`src/rtl/dht11_reader.sv`:
```
// DHT11 single-wire read sequencer: start pulse, response handshake, 40-bit capture.
// Define DHT11_CHECKSUM_EN to verify byte 4 against the sum of bytes 0..3.
module dht11_reader #(
  parameter int TICK_DIV   = 50,
  parameter int START_US   = 18000,
  parameter int BIT1_US    = 40,
  parameter int TIMEOUT_US = 255
) (
  input  logic       clk,
  input  logic       reset,
  input  logic       start,
  input  logic       dq_in,
  output logic       dq_oe,
  output logic       busy,
  output logic       done,
  output logic       err,
  output logic [1:0] err_code,
  output logic [7:0] hum_int,
  output logic [7:0] hum_dec,
  output logic [7:0] tmp_int,
  output logic [7:0] tmp_dec,
  output logic [3:0] state_dbg
);

  localparam int PW = (TICK_DIV > 1) ? $clog2(TICK_DIV) : 1;

  typedef enum logic [3:0] {
    IDLE, START_LOW, WAIT_RESP, RESP_LOW, RESP_HIGH, BIT_LOW, BIT_HIGH, CHECK, DONE
  } state_t;

  state_t        state, state_n;
  logic [PW-1:0] presc;
  logic          tick;
  logic [15:0]   us_cnt;
  logic [5:0]    bit_cnt;
  logic          dq_s1, dq_s2, dq_s3;
  logic          fall, rise, tmo, bit_val, shift_en;
  logic [31:0]   data_sr;
  logic          fin_err;
  logic [1:0]    fin_code;

`ifdef DHT11_CHECKSUM_EN
  logic [7:0] ck_sr;
  logic [7:0] ck_sum;
  assign ck_sum = data_sr[31:24] + data_sr[23:16] + data_sr[15:8] + data_sr[7:0];
`endif

  assign tick    = (presc == PW'(TICK_DIV - 1));
  assign fall    = dq_s3 & ~dq_s2;
  assign rise    = ~dq_s3 & dq_s2;
  assign tmo     = (us_cnt > 16'(TIMEOUT_US));
  assign bit_val = (us_cnt > 16'(BIT1_US));

  // start is a request accepted only in IDLE; while busy=1 further start pulses are dropped.
  assign dq_oe     = (state == START_LOW);
  assign busy      = (state != IDLE) && (state != DONE);
  assign done      = (state == DONE);
  assign state_dbg = state;

  always_comb begin
    state_n  = state;
    shift_en = 1'b0;
    fin_err  = 1'b0;
    fin_code = 2'd0;
    case (state)
      IDLE:      if (start) state_n = START_LOW;
      START_LOW: if (us_cnt == 16'(START_US)) state_n = WAIT_RESP;
      WAIT_RESP, RESP_LOW, RESP_HIGH: begin
        if ((state == RESP_LOW) ? rise : fall)
          state_n = (state == WAIT_RESP) ? RESP_LOW :
                    (state == RESP_LOW)  ? RESP_HIGH : BIT_LOW;
        else if (tmo) begin
          state_n  = DONE;
          fin_err  = 1'b1;
          fin_code = 2'd1;
        end
      end
      BIT_LOW: begin
        if (rise) state_n = BIT_HIGH;
        else if (tmo) begin
          state_n  = DONE;
          fin_err  = 1'b1;
          fin_code = 2'd3;
        end
      end
      BIT_HIGH: begin
        if (fall) begin
          shift_en = 1'b1;
          state_n  = (bit_cnt == 6'd39) ? CHECK : BIT_LOW;
        end else if (tmo) begin
          state_n  = DONE;
          fin_err  = 1'b1;
          fin_code = 2'd3;
        end
      end
      CHECK: begin
        state_n = DONE;
`ifdef DHT11_CHECKSUM_EN
        if (ck_sum != ck_sr) begin
          fin_err  = 1'b1;
          fin_code = 2'd2;
        end
`endif
      end
      DONE:    state_n = IDLE;
      default: state_n = IDLE;
    endcase
  end

  always_ff @(posedge clk) begin
    if (reset) begin
      state    <= IDLE;
      presc    <= '0;
      us_cnt   <= '0;
      bit_cnt  <= '0;
      {dq_s3, dq_s2, dq_s1} <= 3'b111;
      data_sr  <= '0;
      err      <= 1'b0;
      err_code <= 2'd0;
      {hum_int, hum_dec, tmp_int, tmp_dec} <= '0;
`ifdef DHT11_CHECKSUM_EN
      ck_sr    <= '0;
`endif
    end else begin
      state <= state_n;
      {dq_s3, dq_s2, dq_s1} <= {dq_s2, dq_s1, dq_in};
      presc <= tick ? '0 : presc + PW'(1);
      if (state_n != state) us_cnt <= '0;
      else if (tick && us_cnt != 16'hFFFF) us_cnt <= us_cnt + 16'd1;
      if (state == IDLE && state_n == START_LOW) bit_cnt <= '0;
      else if (shift_en) bit_cnt <= bit_cnt + 6'd1;
      // The first 32 bits are the data bytes; the remaining 8 form the checksum.
      if (shift_en && bit_cnt < 6'd32) data_sr <= {data_sr[30:0], bit_val};
`ifdef DHT11_CHECKSUM_EN
      if (shift_en && bit_cnt >= 6'd32) ck_sr <= {ck_sr[6:0], bit_val};
`endif
      if (state_n == DONE && state != DONE) begin
        err      <= fin_err;
        err_code <= fin_code;
        if (!fin_err) {hum_int, hum_dec, tmp_int, tmp_dec} <= data_sr;
      end
    end
  end

endmodule

```
`config.mk`:
```
export PLATFORM = ihp-sg13g2
export DESIGN_NAME = dht11_reader
export DESIGN_NICKNAME = d
export VERILOG_FILES = /design/src/rtl/dht11_reader.sv
export SDC_FILE = /design/constraint.sdc
export NUM_CORES = 1
export LEC_CHECK = 0
export CORE_MARGIN = 20
export CORE_UTILIZATION = 45
export CTS_CLUSTER_SIZE = 4
export DETAILED_ROUTE_END_ITERATION = 8
export DONT_BUFFER_PORTS = 1
export PLACE_DENSITY = 0.68
export SLEW_MARGIN = 10
export SYNTH_ARGS = -nofsm -noshare
export SYNTH_HDL_FRONTEND = slang
export SYNTH_SLANG_ARGS = --single-unit
```
`constraint.sdc`:
```
create_clock -name clk -period 1.15 [get_ports clk]
set_clock_uncertainty 0.05 [all_clocks]
set_input_delay 0.2875 -clock clk [delete_from_list [all_inputs] [get_ports clk]]
set_output_delay 0.2875 -clock clk [all_outputs]
set_load 0.005 [all_outputs]
```
# [Yosys cells after proc, flatten, opt, wreduce, memory -nomap -nowiden]
# Cells that the tools add are included.
[totals] ff_bits=102 inputBits=4 out_inout_bits=42
[classes] add_sub_neg=3 order_cmp=3 eq_ne=16 n_mux=24 bitwise_logic=5 reduce_logical=12
[op_table] op="2-to-1 mux 4 bit" count=6
[op_table] op="one-hot mux 4 bit (6 select lines)" count=1
[op_table] op="adder 16 x 1 -> 16 bit, second input constant" count=1
[op_table] op="== test 16 x 15 -> 1 bit, second input constant" count=1
[op_table] op="== test 4 x 3 -> 1 bit, second input constant" count=4
[op_table] op="> comparator 16 x 6 -> 1 bit, second input constant" count=1
[op_table] op="> comparator 16 x 8 -> 1 bit, second input constant" count=1
[op_table] op="inequality test 16 bit, second input constant" count=1
[op_table] op="adder 6 x 1 -> 6 bit, second input constant" count=2
[op_table] op="== test 6 bit, second input constant" count=2
[op_table] op="2-to-1 mux 1 bit" count=10
[op_table] op="== test 4 x 1 -> 1 bit, second input constant" count=2
[op_table] op="== test 4 x 2 -> 1 bit, second input constant" count=2
[op_table] op="== test 4 bit, second input constant" count=2
[op_table] op="2-to-1 mux 2 bit" count=4
[op_table] op="< comparator 6 bit, second input constant" count=1
[op_table] op="one-hot mux 2 bit (3 select lines)" count=1
[op_table] op="OR reduction 2 bit" count=3
[op_table] op="logical AND 1 bit" count=5
[op_table] op="logical NOT 4 bit" count=1
[op_table] op="inequality test 4 bit" count=1
[op_table] op="inequality test 4 bit, second input constant" count=1
[op_table] op="nonzero test 4 bit" count=1
[op_table] op="2-to-1 mux 3 bit" count=1
[op_table] op="5 further kinds" count=8

# [Longest topological paths before layout]
# Gate-level depths: netlist (run 1).
[depth] depth_word=8 mapped_depth=9 depth_no_buf=6

# [Worst setup path before layout (run 1)]
# Ideal clock, no wire load.
[synth_timing] path_type="reg2reg" start="reg us_cnt[13]" end="reg us_cnt[6]" setup_ns=0.120 arrival_ns=1.079 required_ns=0.980 path_slack_ns=-0.099 path_stages_with_launch=8 path_buffers=2 period_less_slack_ns=1.249 cell_sequence="dfrbpq_1 -> buf_8 -> or4_1 -> nor4_2 -> a21oi_2 -> nor3_2 -> buf_8 -> nor4_2"
[synth_via] elab_chain_cells=6 elab_cells_between_ends=12 classes_between="1 x order compare; 3 x eq/ne; 6 x mux; 2 x reduce/logical"
[synth_rtl] item="start: declaration" line_no="34" rtl="logic [15:0] us_cnt;"
[synth_rtl] item="start signal: assignment" line_no="129" rtl="else if (tick && us_cnt != 16'hFFFF) us_cnt <= us_cnt + 16'd1;"
[synth_rtl] item="> comparator 16 x 8 -> 1 bit" line_no="51" rtl="assign tmo = (us_cnt > 16'(TIMEOUT_US));"
[synth_rtl] item="2-to-1 mux 4 bit" line_no="72, 80, 90"
[synth_rtl] item="2-to-1 mux 4 bit, on equally long branches" line_no="87, 69, 79"
[synth_rtl] item="one-hot mux 4 bit (6 select lines)" line_no="65" rtl="case (state)"
[synth_rtl] item="inequality test 4 bit" line_no="128" rtl="if (state_n != state) us_cnt <= '0;"
[synth_rtl] item="OR reduction 2 bit (no source line)"
# Parallel ways exist; a longest one is shown, timed or not.
# A chain may end at the register's enable or synchronous reset.

# [Worst setup path in the final report (run 1)]
[layout_timing] start="reg state[2] (netlist: state_dbg[2])" end="reg state[1] (netlist: state_dbg[1])"
[layout_via] elab_chain_cells=4 elab_cells_between_ends=13 classes_between="7 x eq/ne; 4 x mux; 2 x reduce/logical"
[layout_rtl] item="start: declaration" line_no="31" rtl="state_t state, state_n;"
[layout_rtl] item="start signal: assignment" line_no="125" rtl="state <= state_n;"
[layout_rtl] item="== test 4 x 2 -> 1 bit, on equally long branches" line_no="65, 70, 69"
[layout_rtl] item="2-to-1 mux 3 bit or 2-to-1 mux 1 bit (tied branches)" line_no="70, 69"
[layout_rtl] item="2-to-1 mux 4 bit" line_no="69" rtl="if ((state == RESP_LOW) ? rise : fall)"
[layout_rtl] item="one-hot mux 4 bit (6 select lines) *" line_no="65"
# Every way passes the cells marked *; elsewhere a longest branch is shown, timed or not.

==> results of run 1 <==
metrics by stage:
step	instance area (um^2)	total power [mW]	std cells	hold slack, ns
4_1_cts	12100	8.17	770	0.00148
6_report	13300	8.17	788	-0.00373
2_1_floorplan	10000	4.96	639	0.216
3_5_place_dp	10400	4.96	700	0.231
5_1_grt	13300	8.37	788	0.0230
3_3_place_gp	10400	4.96	700	0.218
Yosys cell counts (5+ instances only):
library cell and n:
nand2_1 141, dfrbpq_1 101, a21oi_1 78, nor2_1 23, buf_1 22, buf_2 16
nor4_1 16, nor3_1 14, nand3_1 13, xnor2_1 12, inv_1 11, nor3_2 9
nand4_1 8, nor2b_1 8, nor4_2 8, or2_1 8, xor2_1 7, and2_1 6
nand2b_1 5, o21ai_1 5
timing repair:
item / 4_1_cts / 5_1_grt
pin swaps: 32 / 69
setup buffers: 42 / 30
resized for setup: 69 / 176
endpoints found under the setup margin: 66 / 92
cells by family after synthesis:
group / after synthesis
buf+inv: 58
other cells: 1
simple gates: 271
compound gates: 88
xor+xnor: 19
mux: 1
flops: 101
layout make-up:
| class | count | area, um^2 |
|---|---|---|
| sequential | 101 | 4970 |
| clock inverter | 11 | 59.9 |
| multi-input combinational | 379 | 4360 |
| clock buffer | 17 | 749 |
| inverter | 11 | 61.7 |
| fill | 792 | 5980 |
| tie | 101 | 733 |
| timing repair buffer | 168 | 2360 |
where the power goes:
group          internal (mW)  switching [mW]
logic                  0.111           0.137
registers               4.76         0.00755
clock network           2.11            1.04
total                   6.99            1.18
worst reg2reg max path, delay by kind of cell, from the launching register on:
| family | cells | stage delay [ns] |
|---|---|---|
| and+or+nand+nor | 4 | 0.60 |
| buffers and inverters | 2 | 0.27 |
| DFF | 1 | 0.22 |
| AOI/OAI and AO/OA | 1 | 0.06 |
flip-flops by register name, indices dropped and copies added (netlist names):
name and cells:
data_sr 32, us_cnt 16, hum_dec 8, hum_int 8, tmp_dec 8, tmp_int 8
bit_cnt 6, presc 6, state_dbg 4, err_code 2, dq_s1 1, dq_s2 1
dq_s3 1
cells in the final DEF (no fill, tap or decap), types with 2 or more instances in the layout:
cell      instances
nand2_2          91
nor2b_2           3
a21oi_2          47
nor3_2           19
and2_1            6
a21oi_1          32
o21ai_1           5
nand3_1          13
or2_1             8
nor2_1           21
buf_4             6
a22oi_1           2
nand3b_1          2
buf_16           31
nor3_1            4
buf_8            30
and4_1            2
nand2_1          51
nor2b_1           5
buf_1            92
dfrbpq_1         87
nand4_1           8
xnor2_1          12
nor4_2           22
nand2b_1          4
and3_1            3
nor4_1            2
buf_2            26
tiehi           101
dfrbpq_2         14
nand2b_2          2
inv_1            21
xor2_1            7
nor2_2            2
worst min path at each step:
stage                         to  slack (ns)
finish              state_dbg[3]      -0.004
global route        state_dbg[3]        0.02
CTS                 state_dbg[3]       0.001
detailed placement         dq_s2        0.23
global placement           dq_s2        0.22
floorplan                  dq_s2        0.22
per-layer routing:
metal	GRT usage	wire, um	part of all wire
Metal2	0.191	10700	0.58
Metal3	0.0941	6590	0.36
Metal4	0.00392	1140	0.062
Metal5	0	0	0
==> results.py, run 1 <==
metrics = {
    "outcome": {
        "outcome": "finished with violations",
        "violations": "hold timing, fanout limit, setup timing",
    },
    "sta": {
        "final.setup.worst_slack_ns": -0.167,
        "totalNegativeSetupSlack_ns": -5.74,
        "holdWs_ns": -0.00373,
        "setup_viol": 90,
        "max_freq_mhz": 759,
        "finalMaxSlewViolations": 0,
        "rsz0062_at_grt": "yes",
        "relSlewSlack": 0.908,
        "final-hold-violation-count": 1,
        "worst_pin_slew_ns": 0.231,
        "period_share": 1.15,
        "drv_fanout": 1,
        "layout_min_cycle_time_ns": 1.32,
    },
    "critical_path": {
        "path_depth": 7,
        "critPathSlowestCell": "dfrbpq_2",
        "cpPeakStageDelay_ns": 0.22,
        "crit_fanout": 5,
        "r2r-end": "state_dbg[1]",
        "cp_data_required_time_ns": 1.28,
        "path_delay_family": "simple AND/OR/NAND/NOR gates",
        "cp-start-kind": "flip-flop",
        "r2r_slack_ns": -0.17,
        "arrival_ns": 1.45,
        "crit_buf_inv": 2,
        "worst-r2r-cell-count": 7,
        "setup.worst_path.class": "flip-flop to flip-flop",
        "worstReg2RegStart": "state_dbg[2]",
        "crit_start": "state_dbg[2]",
        "cp-end-kind": "flip-flop",
        "endpoint": "state_dbg[1]",
        "crit_chain": "nand3b_1 -> buf_1 -> nor4_2 -> buf_2 -> nand4_1 -> and3_1 -> a21oi_2",
    },
    "floorplan": {
        "tap_cells": 0,
        "ios": 46,
        "die_x_um": 182,
        "dieArea_um2": 33100,
        "std_cell_rows": 36,
        "core_um2": 19300,
        "start_util": 0.470,
        "die_h_um": 182,
    },
    "route": {
        "first_pass_iters": 4,
        "drtIter0Drc": 291,
        "via_count": 4465,
        "ant_nets": 0,
        "wl_per_cell_um": 23.4,
        "drt-total-wl_mm": 18.4,
        "detail_route.vias_per_cell": 5.67,
        "drc_errors": 0,
    },
    "power_and_ir_drop": {
        "irDropWorstVdd_mv": 6.25,
        "leakage_nw": 497,
        "powerDensity_nw_per_um2": 615,
    },
    "clock_tree": {
        "cts.htree.levels": 4,
        "cts_buffers": 17,
        "postCtsHoldBufs": 0,
        "cts_tree": "done",
        "path_clk_slew_ns": 0.03,
        "ctsLongestPathBuffers": 2,
        "clk_latency_ns": 0.31,
        "cts_root_buffer": "buf_8",
        "clock_sinks": 101,
    },
    "global_routing": {
        "grt_pass1_vias": 4272,
        "groute.usage.overall": 0.0691,
        "grt_max_degree": 82,
        "grt_pass1_wl_mm": 26.8,
        "gr-total-overflow": 0,
        "antenna_found_initial": 0,
    },
    "yosys": {
        "yosys.area.top_type_share": 0.547,
        "ys_seq_elements": 101,
        "syn_avg_cell_area_um2": 16.8,
        "synthSimpleGateAreaFrac": 0.267,
        "synth_compound_area_frac": 0.0902,
        "synth-main-ff-cell": "dfrbpq_1",
        "synth_comb_area_leader": "simple AND/OR/NAND/NOR gates",
        "ys_warn_count": 1,
        "ys_types": 36,
        "synthCells": 539,
        "synth-seq-area-share": 0.547,
        "synth_area_um2": 9050,
        "synth_xor_area_frac": 0.0305,
        "synth_area_leaders": "dfrbpq_1 (55%), nand2_1 (11%), a21oi_1 (7.8%), nor4_1 (1.9%), nor4_2 (1.9%)",
        "synth_area_leader_cell": "dfrbpq_1",
        "synthMuxAreaShare": 0.00201,
    },
    "place": {
        "globalplace.congestion": 0.472,
        "hpwl_mm": 11.3,
        "numPortBuffers": 0,
        "dp_slack_ns": -0.153,
    },
    "layout": {
        "final_nets": 783,
        "fin_util": 0.690,
        "layout-drive-gt1-share": 0.374,
        "diodes": 0,
        "syn_to_final_growth_pct": 46.9,
    },
    "worst_hold_path": {
        "hold_path_depth": 1,
        "hold_start": "reset",
        "hold_path_class": "input pin to flip-flop",
    },
    "flow_run": {
        "maxCapViolCount": 0,
    },
}
Note: power is estimated with default switching activity, not from simulation.
==> run 2: changes to the inputs <==
--- a/config.mk
+++ b/config.mk
@@ -6,11 +6,12 @@
 export NUM_CORES = 1
 export LEC_CHECK = 0
 export CORE_MARGIN = 20
-export CORE_UTILIZATION = 45
+export CORE_UTILIZATION = 30
 export CTS_CLUSTER_SIZE = 4
 export DETAILED_ROUTE_END_ITERATION = 8
 export DONT_BUFFER_PORTS = 1
-export PLACE_DENSITY = 0.68
+export PLACE_DENSITY = 0.49
+export SETUP_SLACK_MARGIN = 0.5
 export SLEW_MARGIN = 10
 export SYNTH_ARGS = -nofsm -noshare
 export SYNTH_HDL_FRONTEND = slang
==> run 2 against run 1 <==
Cell area down 0.72%. Die area up 38%. Clock power up 2%. The flow still finishes with violations (hold timing, fanout limit, setup timing). Critical path depth up 4.
==> results.py, run 2 (synthesized netlist as in run 1, its figures left out) <==
metrics = {
    "outcome": {
        "outcome": "finished with violations",
        "violations": "hold timing, fanout limit, setup timing",
    },
    "critical_path": {
        "crit_chain": "buf_2 -> nor3_2 -> buf_1 -> buf_1 -> buf_1 -> buf_1 -> buf_1 -> buf_1 -> a21o_2 -> buf_2 -> nor2_2",
        "cp-start-kind": "flip-flop",
        "cpPeakStageDelay_ns": 0.22,
        "cp_data_required_time_ns": 1.30,
        "arrival_ns": 1.46,
        "crit_top_cell": "buf_1",
        "setup.worst_path.class": "flip-flop to flip-flop",
        "crit_fanout": 6,
        "cp-end-kind": "flip-flop",
        "critPathSlowestCell": "dfrbpq_2",
    },
    "place": {
        "globalplace.congestion": 0.465,
        "hpwl_mm": 11.9,
        "numPortBuffers": 0,
        "dp_slack_ns": -0.179,
    },
    "sta": {
        "relSlewSlack": 0.907,
        "finalMaxSlewViolations": 0,
        "max_freq_mhz": 759,
        "period_share": 1.15,
        "drv_fanout": 1,
        "rsz0062_at_grt": "yes",
        "worst_pin_slew_ns": 0.233,
        "layout_min_cycle_time_ns": 1.32,
        "setup_viol": 64,
        "holdWs_ns": -0.0135,
        "final-hold-violation-count": 31,
        "final.setup.worst_slack_ns": -0.167,
    },
    "clock_tree": {
        "cts_buffers": 17,
        "cts_root_buffer": "buf_8",
        "cts_tree": "done",
        "cts.htree.levels": 4,
        "path_clk_slew_ns": 0.03,
        "clk_latency_ns": 0.31,
        "ctsLongestPathBuffers": 2,
        "clock_sinks": 101,
    },
    "layout": {
        "fill_cells": 1762,
        "regMostFlops": "data_sr",
        "diodes": 0,
        "top_regs": "data_sr (32), us_cnt (16)",
        "largest_register_ffs": 32,
        "multiInputGateArea_um2": 4030,
        "final_cell_mix": "buf_1 (111), tiehi (101), nand2_1 (79)",
        "final_nets": 799,
        "syn_to_final_growth_pct": 45.8,
        "seqCellArea_um2": 5040,
        "mostFrequentLayoutCell": "buf_1",
        "layout-drive-gt1-share": 0.330,
    },
    "route": {
        "wl_per_cell_um": 21.7,
        "drc_errors": 0,
        "detail_route.vias_per_cell": 5.11,
        "drtIter0Drc": 165,
        "drt-total-wl_mm": 17.6,
        "ant_nets": 0,
        "first_pass_iters": 4,
        "via_count": 4130,
    },
    "power_and_ir_drop": {
        "powerDensity_nw_per_um2": 626,
        "irDropWorstVdd_mv": 12.3,
        "power.total_mw": 8.25,
        "leakage_nw": 1110,
    },
    "floorplan": {
        "ios": 46,
        "die_x_um": 214,
        "start_util": 0.307,
        "dieArea_um2": 45700,
        "core_um2": 29500,
        "std_cell_rows": 45,
        "die_h_um": 214,
        "tap_cells": 0,
    },
    "global_routing": {
        "grt_pass1_wl_mm": 26.8,
        "antenna_found_initial": 0,
        "grt_max_degree": 82,
        "grt_pass1_vias": 4335,
        "groute.usage.overall": 0.0511,
        "gr-total-overflow": 0,
    },
    "flow_run": {
        "maxCapViolCount": 0,
    },
    "worst_hold_path": {
        "hold_path_class": "input pin to flip-flop",
    },
}
## run 2: routing by layer
layer	track usage	wire length, um	share of wire
Metal2	0.132	10300	0.59
Metal3	0.0779	7000	0.40
Metal4	0.000294	209	0.012
Metal5	0	0	0
## run 2: report_power, final
part / internal [mW] / switching [mW]
registers: 4.77 / 0.00871
clock network: 2.15 / 1.05
logic: 0.132 / 0.140
## run 2: final timing paths
path	depth (start not counted)	start	slack, ns	end
min reg2reg	2	tmp_int[5]	0.24	tmp_int[5]
min	1	reset	-0.01	data_sr[12]
max	11	state_dbg[2]	-0.17	bit_cnt[0]
max reg2reg	11	state_dbg[2]	-0.17	bit_cnt[0]
## run 2: timing repair
action                     CTS  global route
gates resized for setup    119            94
hold endpoints to repair    17            37
setup buffers               43            24
setup endpoints to repair  139           139
pin swaps                   32            60
## run 2: metrics by stage
stage	setup TNS, ns	cell area [um^2]	util	hold slack, ns	instances
detailed placement	-3.99	10600	0.358	0.235	709
CTS	-3.68	12300	0.416	-0.0103	784
global route	-10.98	13200	0.448	-0.0453	808
floorplan	-1.18	10400	-	0.221	639
finish	-6.15	13200	0.448	-0.0135	808
global placement	-2.99	10600	0.358	0.232	709
## run 2: cell type report
type | instances | area share
Multi-Input combinational cell | 379 | 0.305
Clock buffer | 21 | 0.0590
Timing Repair Buffer | 184 | 0.189
Clock inverter | 11 | 0.00454
Sequential cell | 101 | 0.382
Inverter | 11 | 0.00481
Tie cell | 101 | 0.0556
## run 2: worst max-delay path: cells and delay by family (launching register included)
| kind | cells | cell delay, ns |
|---|---|---|
| simple gates | 2 | 0.15 |
| flops | 1 | 0.22 |
| buf+inv | 8 | 0.63 |
| compound gates | 1 | 0.16 |
==> run 3: changes to the inputs <==
--- a/config.mk
+++ b/config.mk
@@ -6,11 +6,11 @@
 export NUM_CORES = 1
 export LEC_CHECK = 0
 export CORE_MARGIN = 20
-export CORE_UTILIZATION = 30
+export CORE_UTILIZATION = 42
 export CTS_CLUSTER_SIZE = 4
 export DETAILED_ROUTE_END_ITERATION = 8
 export DONT_BUFFER_PORTS = 1
-export PLACE_DENSITY = 0.49
+export PLACE_DENSITY = 0.64
 export SETUP_SLACK_MARGIN = 0.5
 export SLEW_MARGIN = 10
 export SYNTH_ARGS = -nofsm -noshare
==> constraint.sdc (replaced) <==
create_clock -name clk -period 1.1 [get_ports clk]
set_clock_uncertainty 0.05 [all_clocks]
set_input_delay 0.275 -clock clk [delete_from_list [all_inputs] [get_ports clk]]
set_output_delay 0.275 -clock clk [all_outputs]
set_load 0.005 [all_outputs]
==> run 3 against run 2 <==
The run still ends with hold timing, fanout limit, setup timing unresolved. Register-to-register slack got worse by 0.07 ns. Power increased by 4.4%. Core utilization increased by 19 points. Count of clock-buffer cells in the layout unchanged. Sequential power increased by 4.6%. Via count increased by 5.1%. Largest power group unchanged.
==> results.py, run 3 (synthesized netlist as in run 1, its figures left out) <==
metrics = {
    "place": {
        "place_inst": 715,
        "hpwl_mm": 11.7,
        "numPortBuffers": 0,
        "dp_slack_ns": -0.228,
        "globalplace.congestion": 0.460,
    },
    "route": {
        "first_pass_iters": 4,
        "wl_per_cell_um": 22.5,
        "drc_errors": 0,
        "drtIter0Drc": 220,
        "detail_route.vias_per_cell": 5.44,
        "via_count": 4340,
        "ant_nets": 0,
        "drt-total-wl_mm": 18.0,
    },
    "critical_path": {
        "arrival_ns": 1.44,
        "cp-end-kind": "flip-flop",
        "crit_fanout": 7,
        "cp-start-kind": "flip-flop",
        "cp_data_required_time_ns": 1.20,
        "setup.worst_path.class": "flip-flop to flip-flop",
    },
    "layout": {
        "largest_register_ffs": 32,
        "syn_to_final_growth_pct": 49.0,
        "top_regs": "data_sr (32), us_cnt (16)",
        "diodes": 0,
        "fin_cells": 798,
        "layout-drive-gt1-share": 0.416,
        "final_cell_mix": "tiehi (101), buf_1 (99), nand2_1 (72)",
        "fin_util": 0.641,
        "mostFrequentLayoutCell": "tiehi",
        "final_nets": 789,
        "regMostFlops": "data_sr",
    },
    "sta": {
        "layout_min_cycle_time_ns": 1.34,
        "drv_fanout": 1,
        "relSlewSlack": 0.891,
        "period_share": 1.22,
        "final.setup.worst_slack_ns": -0.241,
        "final-hold-violation-count": 9,
        "rsz0062_at_grt": "yes",
        "max_freq_mhz": 746,
        "finalMaxSlewViolations": 0,
        "setup_viol": 95,
        "worst_pin_slew_ns": 0.274,
        "holdWs_ns": -0.0149,
    },
    "power_and_ir_drop": {
        "power.total_mw": 8.61,
        "switchingPower_mw": 1.25,
        "leakage_nw": 590,
        "power_frac_seq": 0.580,
        "powerDensity_nw_per_um2": 639,
        "irDropWorstVdd_mv": 15.3,
        "p_comb_frac": 0.031,
        "switching_share": 0.146,
        "pwr-share-clk": 0.389,
        "power.internal_mw": 7.36,
    },
    "floorplan": {
        "tap_cells": 0,
        "dieArea_um2": 34900,
        "core_um2": 21000,
        "die_x_um": 187,
        "ios": 46,
        "die_h_um": 187,
        "start_util": 0.430,
        "std_cell_rows": 38,
    },
    "clock_tree": {
        "cts_root_buffer": "buf_8",
        "path_clk_slew_ns": 0.03,
        "ctsLongestPathBuffers": 2,
        "cts.htree.levels": 4,
        "cts_buffers": 17,
        "clk_latency_ns": 0.30,
        "clock_sinks": 101,
        "cts_tree": "done",
    },
    "global_routing": {
        "antenna_found_initial": 0,
        "grt_max_degree": 82,
        "groute.usage.overall": 0.0690,
        "grt_pass1_wl_mm": 27.8,
        "gr-total-overflow": 0,
        "grt_pass1_vias": 4398,
    },
    "outcome": {
        "outcome": "finished with violations",
        "violations": "hold timing, fanout limit, setup timing",
    },
    "worst_hold_path": {
        "hold_path_class": "input pin to flip-flop",
    },
    "flow_run": {
        "maxCapViolCount": 0,
    },
}
[run 3: power groups by stage]
stage / Sequential, mW / Combinational, mW / Clock (mW)
after floorplan: 5.03 / 0.192 / 0
after global placement: 5.03 / 0.160 / 0
after detailed placement: 5.03 / 0.164 / 0
after CTS: 4.99 / 0.237 / 3.42
after global routing: 4.99 / 0.290 / 3.54
final: 5.00 / 0.267 / 3.35
[run 3: cell type report]
cell class	count	area, um^2
fill	977	7550
sequential	101	5040
multi-input combinational	379	4380
timing repair buffer	174	2430
clock buffer	21	778
tie	101	733
inverter	11	67.1
clock inverter	11	59.9
[run 3: repair_timing]
item	CTS	global route
endpoints found under the setup margin	139	139
pin swaps	41	43
hold endpoints to repair	4	6
setup buffers	42	9
resized for setup	207	64
[run 3: worst max-delay path, cell delays in order, from the launching register on]
cell and delay, ns:
dfrbpq_2 0.20, nor4_2 0.19, nand2_2 0.11, nand4_1 0.09, nand4_1 0.17, buf_4 0.15
buf_16 0.09, nor4_2 0.14
[run 3: path summary, 6_finish.rpt]
path | from | end | slack (ns) | depth (start not counted)
setup / recovery | us_cnt[14] | us_cnt[1] | -0.24 | 7
setup reg to reg | us_cnt[14] | us_cnt[1] | -0.24 | 7
hold reg to reg | data_sr[31] | hum_int[7] | 0.25 | 2
hold / removal | reset | tmp_int[6] | -0.01 | 1
[run 3: routing by layer]
| layer | routed length (um) | global-route usage | up-vias |
|---|---|---|---|
| Metal3 | 6570 | 0.0929 | 90 |
| Metal4 | 603 | 0 | 0 |
| Metal1 | - | - | 2295 |
| Metal5 | 0 | 0 | - |
| Metal2 | 10800 | 0.195 | 1955 |
[run 3: metrics by stage]
stage	hold slack (ns)	TNS [ns]	cell area, um^2
2_1_floorplan	0.221	-3.46	10400
3_3_place_gp	0.232	-5.27	10600
3_5_place_dp	0.244	-6.71	10600
4_1_cts	-0.00841	-8.42	13000
5_1_grt	-0.0268	-20.41	13500
6_report	-0.0149	-14.94	13500
